File: src/rtl/score_readout_pkg.sv
// Shared definitions for the score readout block: FSM states, view codes and score limits.
package score_readout_pkg;

    localparam int unsigned SCORE_W = 13;
    localparam logic [SCORE_W-1:0] SCORE_MAX = 13'h1FFF;

    typedef enum logic [1:0] {
        ST_IDLE   = 2'd0,
        ST_READ   = 2'd1,
        ST_DIVIDE = 2'd2,
        ST_SHOW   = 2'd3
    } state_t;

    localparam logic [1:0] VIEW_AVG   = 2'd0;
    localparam logic [1:0] VIEW_BEST  = 2'd1;
    localparam logic [1:0] VIEW_SCORE = 2'd2;

endpackage

File: src/rtl/serial_divider.sv
// Restoring shift-subtract divider by a constant divisor, one quotient bit per cycle.
// Ports:
//   i_clk, i_reset  clock, synchronous active-high reset
//   i_load          one-cycle pulse: capture i_dividend and perform the first step
//   i_dividend      value to divide
//   o_quotient      quotient register (final once o_done is high, held until next load)
//   o_done          high once all WIDTH steps have completed, cleared by i_load
module serial_divider #(
    parameter int unsigned WIDTH   = 15,
    parameter int unsigned DIVISOR = 3
) (
    input  logic             i_clk,
    input  logic             i_reset,
    input  logic             i_load,
    input  logic [WIDTH-1:0] i_dividend,
    output logic [WIDTH-1:0] o_quotient,
    output logic             o_done
);

    localparam int unsigned CNT_W = $clog2(WIDTH + 1);
    localparam logic [WIDTH:0] W_DIVISOR = (WIDTH + 1)'(DIVISOR);

    logic [WIDTH-1:0] r_rem;
    logic [WIDTH-1:0] r_quo;
    logic [CNT_W-1:0] r_cnt;
    logic             r_done;

    logic [WIDTH-1:0] w_rem_src;
    logic [WIDTH-1:0] w_quo_src;
    logic [WIDTH:0]   w_shift;
    logic             w_fits;
    logic [WIDTH-1:0] w_rem_next;
    logic [WIDTH-1:0] w_quo_next;

    // One restoring step; on load the step starts from a fresh dividend so the
    // load cycle already produces the first quotient bit.
    always_comb begin
        w_rem_src  = i_load ? '0 : r_rem;
        w_quo_src  = i_load ? i_dividend : r_quo;
        w_shift    = {w_rem_src, w_quo_src[WIDTH-1]};
        w_fits     = (w_shift >= W_DIVISOR);
        w_rem_next = w_fits ? WIDTH'(w_shift - W_DIVISOR) : WIDTH'(w_shift);
        w_quo_next = {w_quo_src[WIDTH-2:0], w_fits};
    end

    always_ff @(posedge i_clk) begin
        if (i_reset) begin
            r_rem  <= '0;
            r_quo  <= '0;
            r_cnt  <= '0;
            r_done <= 1'b0;
        end else if (i_load) begin
            r_rem  <= w_rem_next;
            r_quo  <= w_quo_next;
            r_cnt  <= CNT_W'(WIDTH - 1);
            r_done <= (WIDTH == 1);
        end else if (r_cnt != '0) begin
            r_rem  <= w_rem_next;
            r_quo  <= w_quo_next;
            r_cnt  <= r_cnt - CNT_W'(1);
            r_done <= (r_cnt == CNT_W'(1));
        end
    end

    assign o_quotient = r_quo;
    assign o_done     = r_done;

endmodule

File: src/rtl/score_readout.sv
// Post-game score readout: reads the stored reaction times, computes average and best,
// then pages through average / best / individual scores on the display.
// Ports:
//   i_clk, i_reset       clock, synchronous active-high reset
//   i_start              game-over pulse, starts a readout (ignored while busy)
//   i_button_next        advance display view (SHOW only)
//   o_reg_addr_p         register file read address, port P
//   i_register_data_p    register file read data (combinational)
//   o_display_score      displayed value
//   o_view_sel           0=average, 1=best, 2=individual score
//   o_score_index        address of the displayed score (best/individual), else 0
//   o_busy               high while reading and dividing
//   o_done               high while showing results
module score_readout
    import score_readout_pkg::*;
#(
    parameter int unsigned NUM_SCORES = 3,
    parameter int unsigned ADDR_W     = 3,
    parameter int unsigned SUM_W      = 15
) (
    input  logic               i_clk,
    input  logic               i_reset,
    input  logic               i_start,
    input  logic               i_button_next,
    output logic [ADDR_W-1:0]  o_reg_addr_p,
    input  logic [SCORE_W-1:0] i_register_data_p,
    output logic [SCORE_W-1:0] o_display_score,
    output logic [1:0]         o_view_sel,
    output logic [ADDR_W-1:0]  o_score_index,
    output logic               o_busy,
    output logic               o_done
);

    localparam int unsigned VIEW_W = $clog2(NUM_SCORES + 2);
    localparam logic [VIEW_W-1:0] VIEW_LAST = VIEW_W'(NUM_SCORES + 1);

    state_t               r_state, w_state_next;
    logic [ADDR_W-1:0]    r_addr, w_addr_next;
    logic [SUM_W-1:0]     r_sum, w_sum_next;
    logic [SCORE_W-1:0]   r_best, w_best_next;
    logic [ADDR_W-1:0]    r_best_idx, w_best_idx_next;
    logic [VIEW_W-1:0]    r_view, w_view_next;
    logic [SCORE_W-1:0]   r_disp, w_disp_next;
    logic [1:0]           r_view_sel, w_view_sel_next;
    logic [ADDR_W-1:0]    r_score_index, w_score_index_next;
    logic                 r_busy, w_busy_next;
    logic                 r_done, w_done_next;

    logic [SUM_W-1:0]     w_sum_acc;
    logic [VIEW_W-1:0]    w_view_inc;
    logic                 w_restart;
    logic                 w_div_load;
    logic [SUM_W-1:0]     w_quotient;
    logic                 w_div_done;

    serial_divider #(
        .WIDTH   (SUM_W),
        .DIVISOR (NUM_SCORES)
    ) u_div (
        .i_clk      (i_clk),
        .i_reset    (i_reset),
        .i_load     (w_div_load),
        .i_dividend (w_sum_acc),
        .o_quotient (w_quotient),
        .o_done     (w_div_done)
    );

    assign w_sum_acc = r_sum + SUM_W'(i_register_data_p);

    // Next-state and next-output logic.
    always_comb begin
        w_state_next       = r_state;
        w_addr_next        = r_addr;
        w_sum_next         = r_sum;
        w_best_next        = r_best;
        w_best_idx_next    = r_best_idx;
        w_view_next        = r_view;
        w_disp_next        = r_disp;
        w_view_sel_next    = r_view_sel;
        w_score_index_next = r_score_index;
        w_busy_next        = r_busy;
        w_done_next        = r_done;
        w_div_load         = 1'b0;
        w_view_inc         = (r_view == VIEW_LAST) ? '0 : r_view + VIEW_W'(1);
        w_restart          = i_start && ((r_state == ST_IDLE) || (r_state == ST_SHOW));

        case (r_state)
            ST_IDLE: begin
            end
            ST_READ: begin
                w_sum_next = w_sum_acc;
                // Strict compare: ties keep the earlier (lower) index.
                if (i_register_data_p < r_best) begin
                    w_best_next     = i_register_data_p;
                    w_best_idx_next = r_addr;
                end
                if (r_addr == ADDR_W'(NUM_SCORES)) begin
                    w_div_load   = 1'b1;
                    w_state_next = ST_DIVIDE;
                    w_addr_next  = '0;
                end else begin
                    w_addr_next = r_addr + ADDR_W'(1);
                end
            end
            ST_DIVIDE: begin
                if (w_div_done) begin
                    w_state_next       = ST_SHOW;
                    w_busy_next        = 1'b0;
                    w_done_next        = 1'b1;
                    w_view_next        = '0;
                    w_disp_next        = SCORE_W'(w_quotient);
                    w_view_sel_next    = VIEW_AVG;
                    w_score_index_next = '0;
                end
            end
            ST_SHOW: begin
                if (i_button_next) begin
                    w_view_next = w_view_inc;
                    if (w_view_inc == '0) begin
                        w_disp_next        = SCORE_W'(w_quotient);
                        w_view_sel_next    = VIEW_AVG;
                        w_score_index_next = '0;
                        w_addr_next        = '0;
                    end else if (w_view_inc == VIEW_W'(1)) begin
                        w_disp_next        = r_best;
                        w_view_sel_next    = VIEW_BEST;
                        w_score_index_next = r_best_idx;
                        w_addr_next        = '0;
                    end else begin
                        // Individual view: display comes straight from the read port.
                        w_disp_next        = '0;
                        w_view_sel_next    = VIEW_SCORE;
                        w_score_index_next = ADDR_W'(w_view_inc - VIEW_W'(1));
                        w_addr_next        = ADDR_W'(w_view_inc - VIEW_W'(1));
                    end
                end
            end
            default: begin
                w_state_next = ST_IDLE;
            end
        endcase

        // Start (from IDLE or SHOW) wins over a same-cycle buttonNext.
        if (w_restart) begin
            w_state_next       = ST_READ;
            w_addr_next        = ADDR_W'(1);
            w_sum_next         = '0;
            w_best_next        = SCORE_MAX;
            w_best_idx_next    = ADDR_W'(1);
            w_view_next        = '0;
            w_disp_next        = '0;
            w_view_sel_next    = VIEW_AVG;
            w_score_index_next = '0;
            w_busy_next        = 1'b1;
            w_done_next        = 1'b0;
        end
    end

    // State register.
    always_ff @(posedge i_clk) begin
        if (i_reset) begin
            r_state <= ST_IDLE;
        end else begin
            r_state <= w_state_next;
        end
    end

    // Datapath and output registers.
    always_ff @(posedge i_clk) begin
        if (i_reset) begin
            r_addr        <= '0;
            r_sum         <= '0;
            r_best        <= '0;
            r_best_idx    <= '0;
            r_view        <= '0;
            r_disp        <= '0;
            r_view_sel    <= VIEW_AVG;
            r_score_index <= '0;
            r_busy        <= 1'b0;
            r_done        <= 1'b0;
        end else begin
            r_addr        <= w_addr_next;
            r_sum         <= w_sum_next;
            r_best        <= w_best_next;
            r_best_idx    <= w_best_idx_next;
            r_view        <= w_view_next;
            r_disp        <= w_disp_next;
            r_view_sel    <= w_view_sel_next;
            r_score_index <= w_score_index_next;
            r_busy        <= w_busy_next;
            r_done        <= w_done_next;
        end
    end

    assign o_reg_addr_p    = r_addr;
    assign o_display_score = (r_view_sel == VIEW_SCORE) ? i_register_data_p : r_disp;
    assign o_view_sel      = r_view_sel;
    assign o_score_index   = r_score_index;
    assign o_busy          = r_busy;
    assign o_done          = r_done;

endmodule

File: config.mk
export PLATFORM = ihp-sg13g2
export DESIGN_NAME = score_readout
export DESIGN_NICKNAME = d
export VERILOG_FILES = /design/src/rtl/score_readout_pkg.sv /design/src/rtl/serial_divider.sv /design/src/rtl/score_readout.sv
export SDC_FILE = /design/constraint.sdc
export NUM_CORES = 1
export LEC_CHECK = 0
export BUFFER_PORTS_ARGS = -buffer_cell sg13g2_buf_2
export CAP_MARGIN = 20
export CORE_MARGIN = 22
export CORE_UTILIZATION = 40
export DETAILED_ROUTE_END_ITERATION = 12
export GPL_TIMING_DRIVEN = 0
export HOLD_SLACK_MARGIN = 0.12
export MAX_ROUTING_LAYER = Metal4
export PLACE_DENSITY = 0.61
export REMOVE_ABC_BUFFERS = 1
export SYNTH_ARGS = -nofsm -noshare
export SYNTH_HDL_FRONTEND = slang
export SYNTH_SLANG_ARGS = --single-unit
export TNS_END_PERCENT = 20
File: constraint.sdc
create_clock -name i_clk -period 2.41 [get_ports i_clk]
set_clock_uncertainty 0.1 [all_clocks]
set_input_delay 0.241 -clock i_clk [delete_from_list [all_inputs] [get_ports i_clk]]
set_output_delay 0.241 -clock i_clk [all_outputs]
set_load 0.01 [all_outputs]
Yosys cells after proc, flatten, opt, wreduce, memory -nomap -nowiden

Index checks and enable logic that the tools add are counted.

Bits in registers: 94
Word-level logic and storage cells: 116

Add/subtract/negate cells: 6
Muxes and demuxes: 49
Equal/unequal tests: 14
Reduce and logical (&&, ||, !) cells: 26
Order comparisons: 2

Operator list:

| kind                                                                                  | number |
|---|---|
| 15-bit 2-to-1 mux                                                                     | 7 |
| 13-bit 2-to-1 mux                                                                     | 8 |
| 3-bit 2-to-1 mux                                                                      | 10 |
| 13-bit one-hot mux with 2 select lines                                                | 1 |
| 3-bit one-hot mux with 2 select lines                                                 | 3 |
| 16-bit by 2-bit greater-or-equal comparator with 1-bit output (second input constant) | 1 |
| 2-bit nonzero test                                                                    | 8 |
| 15-bit by 13-bit adder with 15-bit output                                             | 1 |
| 15-bit by 2-bit subtractor with 15-bit output (second input constant)                 | 1 |
| 13-bit less-than comparator                                                           | 1 |
| 2-bit 2-to-1 mux                                                                      | 6 |
| 2-bit AND reduction                                                                   | 6 |
| 1-bit 2-to-1 mux                                                                      | 10 |
| 3-bit AND reduction                                                                   | 3 |
| 4-bit 2-to-1 mux                                                                      | 2 |
| 2-bit one-hot mux with 2 select lines                                                 | 2 |
| 3-bit by 1-bit adder with 3-bit output (second input constant)                        | 2 |
| 2-bit equality test (second input constant)                                           | 3 |
| 3-bit inequality test (second input constant)                                         | 2 |
| 3-bit nonzero test                                                                    | 2 |
| 4-bit by 1-bit equality test with 1-bit output (second input constant)                | 1 |
| 2-bit inequality test (second input constant)                                         | 2 |
| 4-bit nonzero test                                                                    | 1 |
| 2-bit OR reduction                                                                    | 2 |
| other kinds (12)                                                                      | 12 |

Depth between registers and ports, before layout

Gate-level depths: netlist of the first run.

Word-level depth: 8
Mapped depth: 14
Mapped depth without buffers: 9

Cells and area by module

Synthesis of the first run repeated with hierarchy kept, for this count alone.

Cells, all modules: 719
Area, all modules: 10,702.4 sq um

By module, submodules not included:

| module         | area each (sq um) | sequential area each (sq um) | times used | cells each |
|---|---|---|---|---|
| score_readout  | 7,195.2           | 2,890.3                      | 1          | 488 |
| serial_divider | 3,507.2           | 1,714.6                      | 1          | 231 |

Least setup slack after synthesis of the first run

Ideal clock, no wire load.

Kind: input port to flip-flop
Start: input i_register_data_p[1]
End: register r_sum[14]
Setup slack: 623 ps
Stages on the path: 14
Buffers on the path: 5
Required time: 2,190 ps
Data arrival time: 1,567 ps
Cell sequence: buf_4 nor2_2 o21ai_1 buf_2 a22oi_1 buf_2 a22oi_1 buf_4 o21ai_1 nand3_1 buf_4 a221oi_1 mux2_1 nand3_1

Word-level cells in the longest chain between the ends: 1

RTL lines:

| what                                      | RTL line             | source |
|---|---|---|
| start: declaration                        | score_readout.sv:26  | `input logic [SCORE_W-1:0] i_register_data_p,` |
| 15-bit by 13-bit adder with 15-bit output | score_readout.sv:68  | `assign w_sum_acc = r_sum + SUM_W'(i_register_data_p);` |
| end signal: assignment                    | score_readout.sv:183 | `r_sum <= w_sum_next;` |
| end: declaration                          | score_readout.sv:39  | `logic [SUM_W-1:0] r_sum, w_sum_next;` |

No other way between the ends.
A chain may end at the register's enable or synchronous reset.

Worst setup path in the final report of the first run

Start: register r_state[1]
End: register u_div.r_rem[13]

Word-level cells in the longest chain between the ends: 7
Elaborated cells between the ends (all ways): 10

RTL lines:

| what                                                                                                                           | RTL line                                   | source |
|---|---|---|
| start: declaration                                                                                                             | score_readout.sv:37                        | `state_t r_state, w_state_next;` |
| start signal: assignment                                                                                                       | score_readout.sv:164                       | `r_state <= w_state_next;` |
| 2-bit by 1-bit equality test with 1-bit output (*)                                                                             | score_readout.sv:87                        | `case (r_state)` |
| 1-bit 2-to-1 mux (*)                                                                                                           | score_readout.sv:87                        |  |
| 15-bit 2-to-1 mux (on tied branches)                                                                                           | serial_divider.sv:39, serial_divider.sv:38 |  |
| 15-bit by 2-bit subtractor with 15-bit output or 16-bit by 2-bit greater-or-equal comparator with 1-bit output (tied branches) | serial_divider.sv:42, serial_divider.sv:41 |  |
| 15-bit 2-to-1 mux                                                                                                              | serial_divider.sv:42                       | `w_rem_next = w_fits ? WIDTH'(w_shift - W_DIVISOR) : WIDTH'(w_shift);` |
| 15-bit 2-to-1 mux                                                                                                              | serial_divider.sv:57                       | `end else if (r_cnt != '0) begin` |
| 15-bit 2-to-1 mux                                                                                                              | serial_divider.sv:52                       | `end else if (i_load) begin` |
| end signal: assignment                                                                                                         | serial_divider.sv:53                       | `r_rem <= w_rem_next;` |
| end signal: assignment                                                                                                         | serial_divider.sv:58                       | `r_rem <= w_rem_next;` |
| end: declaration                                                                                                               | serial_divider.sv:23                       | `logic [WIDTH-1:0] r_rem;` |

Mark *: on every way between the ends. The rest lies on a longest branch, timed or not. The select of a mux whose other input is x is not followed.

==> results_dict.tcl, run 1 <==
set metrics [dict create \
    grt_pass1_vias 5476 \
    dp_hpwl_mm 18.0 \
    die_y_um 207 \
    stdcell_count 902 \
    cts_made_buffers 17 \
    diodes 0 \
    fin_crit_sh 0.907 \
    crit_path_start "r_state[1]" \
    tightest_slew_ns 0.369 \
    antenna_found_initial 0 \
    wl_per_cell_um 25.6 \
    die_area_um2 42800 \
    drive_gt1_frac 0.0710 \
    drt_iter0_drc 348 \
    clock_latency_ns 0.30 \
    internal_power_mw 3.71 \
    cp-endpoint "u_div.r_rem[13]" \
    cts-root-buf "buf_8" \
    grt_pass1_wl_mm 35.8 \
    ys_seq_area_frac 0.433 \
    grtUsageTotal 0.102 \
    fmax_ghz 0.457 \
    dr.pass1.iters 5 \
    synth_top_cell_by_area "dfrbpq_1" \
    r2r_end "u_div.r_rem[13]" \
    rsz0062_at_grt "no" \
    drt_wl_total_mm 23.1 \
    cts_sinks 94 \
    outcome "complete, but fails checks" \
    ant_nets 0 \
    drc_errors 0 \
    die_w_um 207 \
    final_common_cell "nand2_1" \
    avgSynthCellArea_um2 14.5 \
    worst_slack_ns 0.224 \
    hold_class "input port to flip-flop" \
    yosysTopAreaCellShare 0.433 \
    critical_path_peak_fanout 8 \
    violations "max-fanout violations" \
    cp.required_ns 2.49 \
    p_sw_mw 1.19 \
    ys_warn_count 1 \
    setup_viol 0 \
    fin_crit_ns 2.19 \
    ff2ff_path_depth 12 \
    yosysUniqueCellTypes 34 \
    critPathKind "flip-flop to flip-flop" \
    design_power_total_mw 4.91 \
    place_ws_ns -0.0446 \
    rows 42 \
    cts_tree "done" \
    worst_setup_path_start_kind "flip-flop" \
    cp.arrival_ns 2.26 \
    final_cell_mix "96 x nand2_1, 94 x dfrbpq_1, 94 x tiehi" \
    area_growth_pct 17.9 \
    overflow 0 \
    slew_headroom 0.853 \
    p_seq_frac 0.488 \
    cts_max_level 4 \
    powerDensity_nw_per_um2 392 \
    fp.coreArea_um2 25800 \
    fin_setup_tns_ns 0 \
    grt_max_degree 17 \
    initial_core_util 0.411 \
    pwr-share-clk 0.302 \
    drv_fanout 1 \
    fillCellCount 1586 \
    drv_slew 0 \
    synth_seq_cells 94 \
    numPortBuffers 39 \
    dp_cells 872 \
    maxCapViolCount 0 \
    ys_top_cells_by_area "dfrbpq_1 43%, a21oi_1 6.7%, nand2_1 6.6%, nor2_1 5.4%, mux2_1 4.1%" \
    place_congestion 0.608 \
    r2r_start "r_state[1]" \
    finalHoldViolCount 0 \
    ir_worst_vdd_v 0.0134 \
    io_pins 40 \
    clk_pin_slew_ns 0.03 \
    vias 5460 \
    pwr-share-comb 0.209 \
    static-leakage-power_nw 879 \
    nets 919 \
    rrSetupSlack_ns 0.22 \
    cp-end-kind "flip-flop" \
    syn_inst 734 \
    synth_area_um2 10600 \
    avgViaCountPerCell 6.05 \
    hold_start "i_register_data_p[7]" \
    cts.path.max_buffers 2 \
    power_switching_share 0.243 \
    holdWs_ns 0.150 \
    num_tap_cells 0 \
]
## power groups by stage
stage	Combinational (mW)	Sequential (mW)	Clock, mW
3_5_place_dp	1.00	2.42	0
5_1_grt	1.13	2.41	1.56
4_1_cts	1.02	2.40	1.51
2_1_floorplan	0.730	2.39	0
3_3_place_gp	0.931	2.41	0
6_report	1.03	2.40	1.48
## critical path: stages (launching register included)
cell      delay [ns]
dfrbpq_1        0.20
buf_1           0.15
inv_1           0.08
nand2_1         0.13
buf_2           0.17
nor3_1          0.24
buf_1           0.21
buf_1           0.20
nor2_1          0.10
buf_1           0.19
o21ai_1         0.13
a22oi_1         0.09
nor2_1          0.07
## what timing repair did
item                                   4_1_cts  5_1_grt
setup endpoints to repair                    0       15
hold buffers                                 6        0
setup buffers                                0        5
endpoints found under the hold margin        6        0
resized for setup                            0        3
## final cells by class
class	count	area [um2]	area share
clock buffers	17	749	0.0598
clock inverters	2	10.9	0.000869
inverters	33	180	0.0143
multi-input cells	546	5330	0.425
flip-flops and latches	94	4600	0.368
tie cells	94	682	0.0545
repair buffers	116	974	0.0778
## cell families (layout without fill, tap and decap cells)
kind of cell / after synthesis / after routing / synth area share
simple gates: 311 / 311 / 0.247
other cells: 1 / 94 / 0.000683
buf+inv: 93 / 168 / 0.0647
mux: 24 / 24 / 0.0410
xor+xnor: 34 / 34 / 0.0464
flops: 94 / 94 / 0.433
compound gates: 177 / 177 / 0.167
## routing by layer
metal | GRT usage | vias up | wire length [um]
Metal5 | - | - | 0
Metal4 | 0.00167 | 0 | 819
Metal3 | 0.116 | 159 | 10200
Metal2 | 0.184 | 2484 | 12100
Metal1 | - | 2817 | -
## state kept, by name (all words and copies together), names as in the netlist
register,count
u_div.o_done,1
o_reg_addr_p,3
r_disp,13
u_div.o_quotient,15
o_view_sel,2
r_sum,15
u_div.r_rem,15
r_view,3
u_div.r_cnt,4
r_state,2
r_best_idx,3
r_best,13
o_done,1
o_busy,1
o_score_index,3
## stage by stage
step,area (um2),util
after floorplan,10800,-
after global placement,11100,0.432
after CTS,12500,0.483
final,12500,0.485
after global routing,12500,0.485
after detailed placement,11600,0.450
## how the worst min path moves through the flow
stage,slack [ns],depth (start not counted),end
finish,0.15,4,r_best[7]
global route,0.15,4,r_best[4]
CTS,0.13,4,r_best[7]
detailed placement,0.19,2,r_disp[10]
global placement,0.18,2,r_disp[8]
floorplan,0.17,2,r_disp[0]
## synth_stat cells
| master | n |
|---|---|
| a21oi_1 | 78 |
| or3_1 | 3 |
| nand3_1 | 20 |
| inv_1 | 33 |
| nand2b_1 | 27 |
| nand3b_1 | 2 |
| and3_1 | 4 |
| nor2_1 | 79 |
| o21ai_1 | 45 |
| nor3_1 | 21 |
| nand2_1 | 96 |
| and4_1 | 2 |
| dfrbpq_1 | 94 |
| buf_8 | 1 |
| nor2_2 | 1 |
| mux2_1 | 24 |
| xnor2_1 | 24 |
| or2_1 | 11 |
| a21o_1 | 7 |
| nand4_1 | 6 |
| buf_2 | 7 |
| and2_1 | 10 |
| a22oi_1 | 30 |
| buf_1 | 46 |
| nand2_2 | 1 |
| buf_4 | 6 |
| nor2b_1 | 15 |
| xor2_1 | 10 |
| a221oi_1 | 17 |
| tiehi | 1 |
| or4_1 | 5 |
| nor3_2 | 1 |
| nor4_2 | 1 |
| nor4_1 | 6 |
Note: power is estimated with default switching activity, not from simulation.
==> run 2: changes to the inputs <==
CORE_MARGIN = unset   (was 22)
CORE_UTILIZATION = 47   (was 40)
PLACE_DENSITY = 0.7   (was 0.61)
==> results_dict.tcl, run 2 (synthesized netlist as in run 1, its figures left out) <==
set metrics [dict create \
    cts_max_level 4 \
    cts_sinks 94 \
    nets 918 \
    finalHoldViolCount 0 \
    io_pins 40 \
    diodes 0 \
    design_power_total_mw 4.92 \
    die_y_um 185 \
    overflow 0 \
    cts_made_buffers 17 \
    cp.required_ns 2.46 \
    vias 5528 \
    tightest_slew_ns 0.348 \
    dr.pass1.iters 5 \
    ant_nets 0 \
    numPortBuffers 39 \
    static-leakage-power_nw 647 \
    cts.path.max_buffers 2 \
    power_switching_share 0.245 \
    drc_errors 0 \
    drv_fanout 1 \
    fin_crit_sh 0.914 \
    rsz0062_at_grt "no" \
    final_cell_mix "96 x nand2_1, 94 x dfrbpq_1, 94 x tiehi" \
    cts_tree "done" \
    fin_area_um2 12600 \
    ir_worst_vdd_v 0.0105 \
    critPathKind "flip-flop to flip-flop" \
    p_sw_mw 1.20 \
    stdcell_count 901 \
    drt_iter0_drc 457 \
    hold_class "input port to flip-flop" \
    pwr-share-clk 0.300 \
    rows 39 \
    violations "max-fanout violations" \
    cp-end-kind "flip-flop" \
    p_seq_frac 0.487 \
    dp_cells 869 \
    drv_slew 0 \
    grt_pass1_wl_mm 35.8 \
    die_area_um2 34400 \
    fin_crit_ns 2.20 \
    final_common_cell "nand2_1" \
    ff2ff_path_depth 12 \
    die_w_um 185 \
    cp.arrival_ns 2.25 \
    powerDensity_nw_per_um2 391 \
    setup_viol 0 \
    critical_path_peak_fanout 8 \
    maxCapViolCount 0 \
    holdPathStages 3 \
    grt_pass1_vias 5522 \
    dp_hpwl_mm 17.2 \
    antenna_found_initial 0 \
    cts-root-buf "buf_8" \
    avgViaCountPerCell 6.14 \
    clk_pin_slew_ns 0.03 \
    outcome "complete, but fails checks" \
    holdWs_ns 0.147 \
    num_tap_cells 0 \
    multiInputGateArea_um2 5330 \
    seq_area_um2 4600 \
    grt_max_degree 17 \
    fp.coreArea_um2 22100 \
    drive_gt1_frac 0.0799 \
    place_congestion 0.596 \
    initial_core_util 0.481 \
    worst_setup_path_start_kind "flip-flop" \
    pwr-share-comb 0.213 \
    fillCellCount 1264 \
    internal_power_mw 3.71 \
    drt_wl_total_mm 22.7 \
    area_growth_pct 18.2 \
    slew_headroom 0.861 \
    grtUsageTotal 0.127 \
    fmax_ghz 0.454 \
    clock_latency_ns 0.30 \
    wl_per_cell_um 25.1 \
    postPlaceCellArea_um2 11600 \
]
-- run 2: final timing paths --
path | from | endpoint | slack, ns
worst min register to register | r_disp[4] | r_disp[4] | 0.19
worst max register to register | r_state[0] | o_reg_addr_p[1] | 0.21
worst max-delay path | r_state[0] | o_reg_addr_p[1] | 0.21
worst min-delay path | i_reset | u_div.o_quotient[10] | 0.15
-- run 2: power by group through the flow --
stage | sequential (mW) | clock (mW) | combinational, mW
after floorplan | 2.39 | 0 | 0.730
after global placement | 2.41 | 0 | 0.909
after detailed placement | 2.41 | 0 | 1.00
after CTS | 2.39 | 1.49 | 1.03
after global routing | 2.41 | 1.56 | 1.15
final | 2.40 | 1.48 | 1.05
-- run 2: per-stage QoR --
step	TNS, ns	util	worst slack [ns]
6_report	0	0.569	0.208
5_1_grt	0	0.569	0.0560
4_1_cts	0	0.566	0.0106
3_5_place_dp	-9.57	0.526	-0.450
3_3_place_gp	-58.45	0.505	-1.24
2_1_floorplan	0	-	0.00984
-- run 2: layout make-up --
cell class | instances | share of cell area
Sequential cell | 94 | 0.367
Clock buffer | 17 | 0.0597
Inverter | 33 | 0.0143
Clock inverter | 2 | 0.000867
Tie cell | 94 | 0.0543
Timing Repair Buffer | 115 | 0.0796
Multi-Input combinational cell | 546 | 0.425
-- run 2: repair_timing --
action	in CTS	in global routing
setup buffers	1	5
resized for setup	5	7
cloned	0	0
pin swaps	1	2
setup endpoints to repair	57	30
hold endpoints to repair	5	1
hold buffers	6	1
-- run 2: worst max-delay path: stages (launching register included) --
cell	delay (ns)
dfrbpq_1	0.20
buf_1	0.16
nand2_1	0.19
buf_4	0.16
buf_2	0.14
nand3_1	0.07
buf_2	0.16
buf_2	0.18
nand2_1	0.13
buf_1	0.16
buf_2	0.15
buf_2	0.14
a221oi_1	0.10
-- run 2: layer usage --
layer,up-vias,wire (um),track usage,share of wire
Metal1,2814,-,-,-
Metal4,0,989,0.00157,0.044
Metal3,183,9870,0.143,0.44
Metal2,2531,11800,0.230,0.52
Metal5,-,0,-,0
==> run 3: changes to the inputs <==
SETUP_SLACK_MARGIN = 0.5   (was unset)
TNS_END_PERCENT = 5   (was 20)
==> results_dict.tcl, run 3 (synthesized netlist as in run 1, its figures left out) <==
set metrics [dict create \
    static-leakage-power_nw 629 \
    fin_crit_ns 1.94 \
    max_stage_delay_ns 0.21 \
    violations "max-fanout violations" \
    avgViaCountPerCell 6.12 \
    crit_top_cell "nand3_1" \
    fp.coreArea_um2 22100 \
    stdcell_count 932 \
    crit_buf_inv 2 \
    hold_class "input port to flip-flop" \
    slew_headroom 0.851 \
    rsz0062_at_grt "yes" \
    nets 949 \
    vias 5705 \
    grt_pass1_wl_mm 36.4 \
    rows 39 \
    crit_family "simple AND/OR/NAND/NOR gates" \
    rrSetupSlack_ns 0.47 \
    clock_latency_ns 0.30 \
    fin_util 0.586 \
    die_w_um 185 \
    cp-end-kind "flip-flop" \
    antenna_found_initial 0 \
    num_tap_cells 0 \
    crit_path_start "r_sum[6]" \
    initial_core_util 0.481 \
    worst_setup_path_start_kind "flip-flop" \
    cts_sinks 94 \
    die_area_um2 34400 \
    r2r_end "r_sum[14]" \
    dp_hpwl_mm 17.2 \
    cp-endpoint "r_sum[14]" \
    finalHoldViolCount 0 \
    setup_viol 0 \
    design_power_total_mw 5.00 \
    fillCellCount 1246 \
    fin_crit_sh 0.806 \
    grt_pass1_vias 5564 \
    ff2ff_path_depth 11 \
    drt_iter0_drc 564 \
    cp.required_ns 2.49 \
    drv_fanout 1 \
    critical_path_peak_fanout 7 \
    ir_worst_vdd_v 0.00729 \
    fin_area_um2 12900 \
    cts_max_level 4 \
    postPlaceCellArea_um2 11600 \
    r2r_start "r_sum[6]" \
    wl_per_cell_um 25.2 \
    final_cell_mix "94 x nand2_1, 94 x tiehi, 91 x dfrbpq_1" \
    grt_max_degree 17 \
    die_y_um 185 \
    slowest_stage "dfrbpq_1" \
    io_pins 40 \
    ant_nets 0 \
    cts_tree "done" \
    cts.path.max_buffers 2 \
    dr.pass1.iters 5 \
    cp.depth 11 \
    worstPathCellList "or2_1, a221oi_1, or2_1, a22oi_1, buf_2, nand3_1, nand3_1, buf_2, a221oi_1, mux2_1, nand3_1" \
    fmax_ghz 0.515 \
    critPathKind "flip-flop to flip-flop" \
    grtUsageTotal 0.128 \
    tightest_slew_ns 0.373 \
    cp.arrival_ns 2.02 \
    numPortBuffers 39 \
    maxCapViolCount 0 \
    dp_cells 869 \
    clk_pin_slew_ns 0.03 \
    diodes 0 \
    drt_wl_total_mm 23.5 \
    cts-root-buf "buf_8" \
    area_growth_pct 21.7 \
    cts_made_buffers 17 \
    outcome "complete, but fails checks" \
    overflow 0 \
    place_congestion 0.596 \
    powerDensity_nw_per_um2 387 \
    drv_slew 0 \
    drc_errors 0 \
    drive_gt1_frac 0.105 \
]
==> run 3: repair_timing <==
item | in CTS | in global routing
endpoints found under the hold margin | 5 | 1
pin swaps | 6 | 13
setup endpoints to repair | 92 | 72
resized for setup | 28 | 18
setup buffers | 13 | 24
hold buffers | 6 | 1
==> run 3: per-stage QoR <==
stage | hold WS, ns | setup TNS (ns) | setup slack [ns]
floorplan | 0.173 | 0 | 0.00984
global placement | 0.183 | -58.45 | -1.24
finish | 0.145 | 0 | 0.467
CTS | 0.120 | 0 | 0.464
detailed placement | 0.186 | -9.57 | -0.450
global route | 0.156 | 0 | 0.358
==> run 3: routing by layer <==
layer	GRT usage	vias to the layer above	wire (um)
Metal5	-	-	0
Metal4	0.00196	0	1220
Metal3	0.144	243	10300
Metal2	0.235	2588	12000
Metal1	-	2874	-
==> run 3: worst min-delay path by stage <==
| stage | cells past startpoint | slack [ns] | from | end |
|---|---|---|---|---|
| 2_1_floorplan | 2 | 0.17 | r_disp[0] | r_disp[0] |
| 3_3_place_gp | 2 | 0.18 | r_disp[8] | r_disp[8] |
| 3_5_place_dp | 2 | 0.19 | r_disp[4] | r_disp[4] |
| 4_1_cts | 4 | 0.12 | i_register_data_p[0] | u_div.o_quotient[1] |
| 5_1_grt | 3 | 0.16 | i_reset | u_div.o_quotient[10] |
| 6_report | 3 | 0.15 | i_reset | u_div.o_quotient[10] |
==> run 3: cell type report <==
class | count | area (um2) | area share
multi-input cells | 546 | 5370 | 0.415
flip-flops and latches | 94 | 4610 | 0.357
repair buffers | 146 | 1330 | 0.103
clock buffers | 17 | 749 | 0.0580
tie cells | 94 | 682 | 0.0528
inverters | 33 | 180 | 0.0139
clock inverters | 2 | 10.9 | 0.000842
==> run 3: power breakdown <==
part	switching, mW	total [mW]	internal [mW]
combinational	0.661	1.12	0.464
sequential	0.0892	2.40	2.31
clock	0.482	1.48	0.996
==> run 3: worst min-delay path: cells and delay by family <==
| kind | cells | cell delay [ns] |
|---|---|---|
| buffers and inverters | 2 | 0.19 |
| AND/OR/NAND/NOR | 1 | 0.07 |
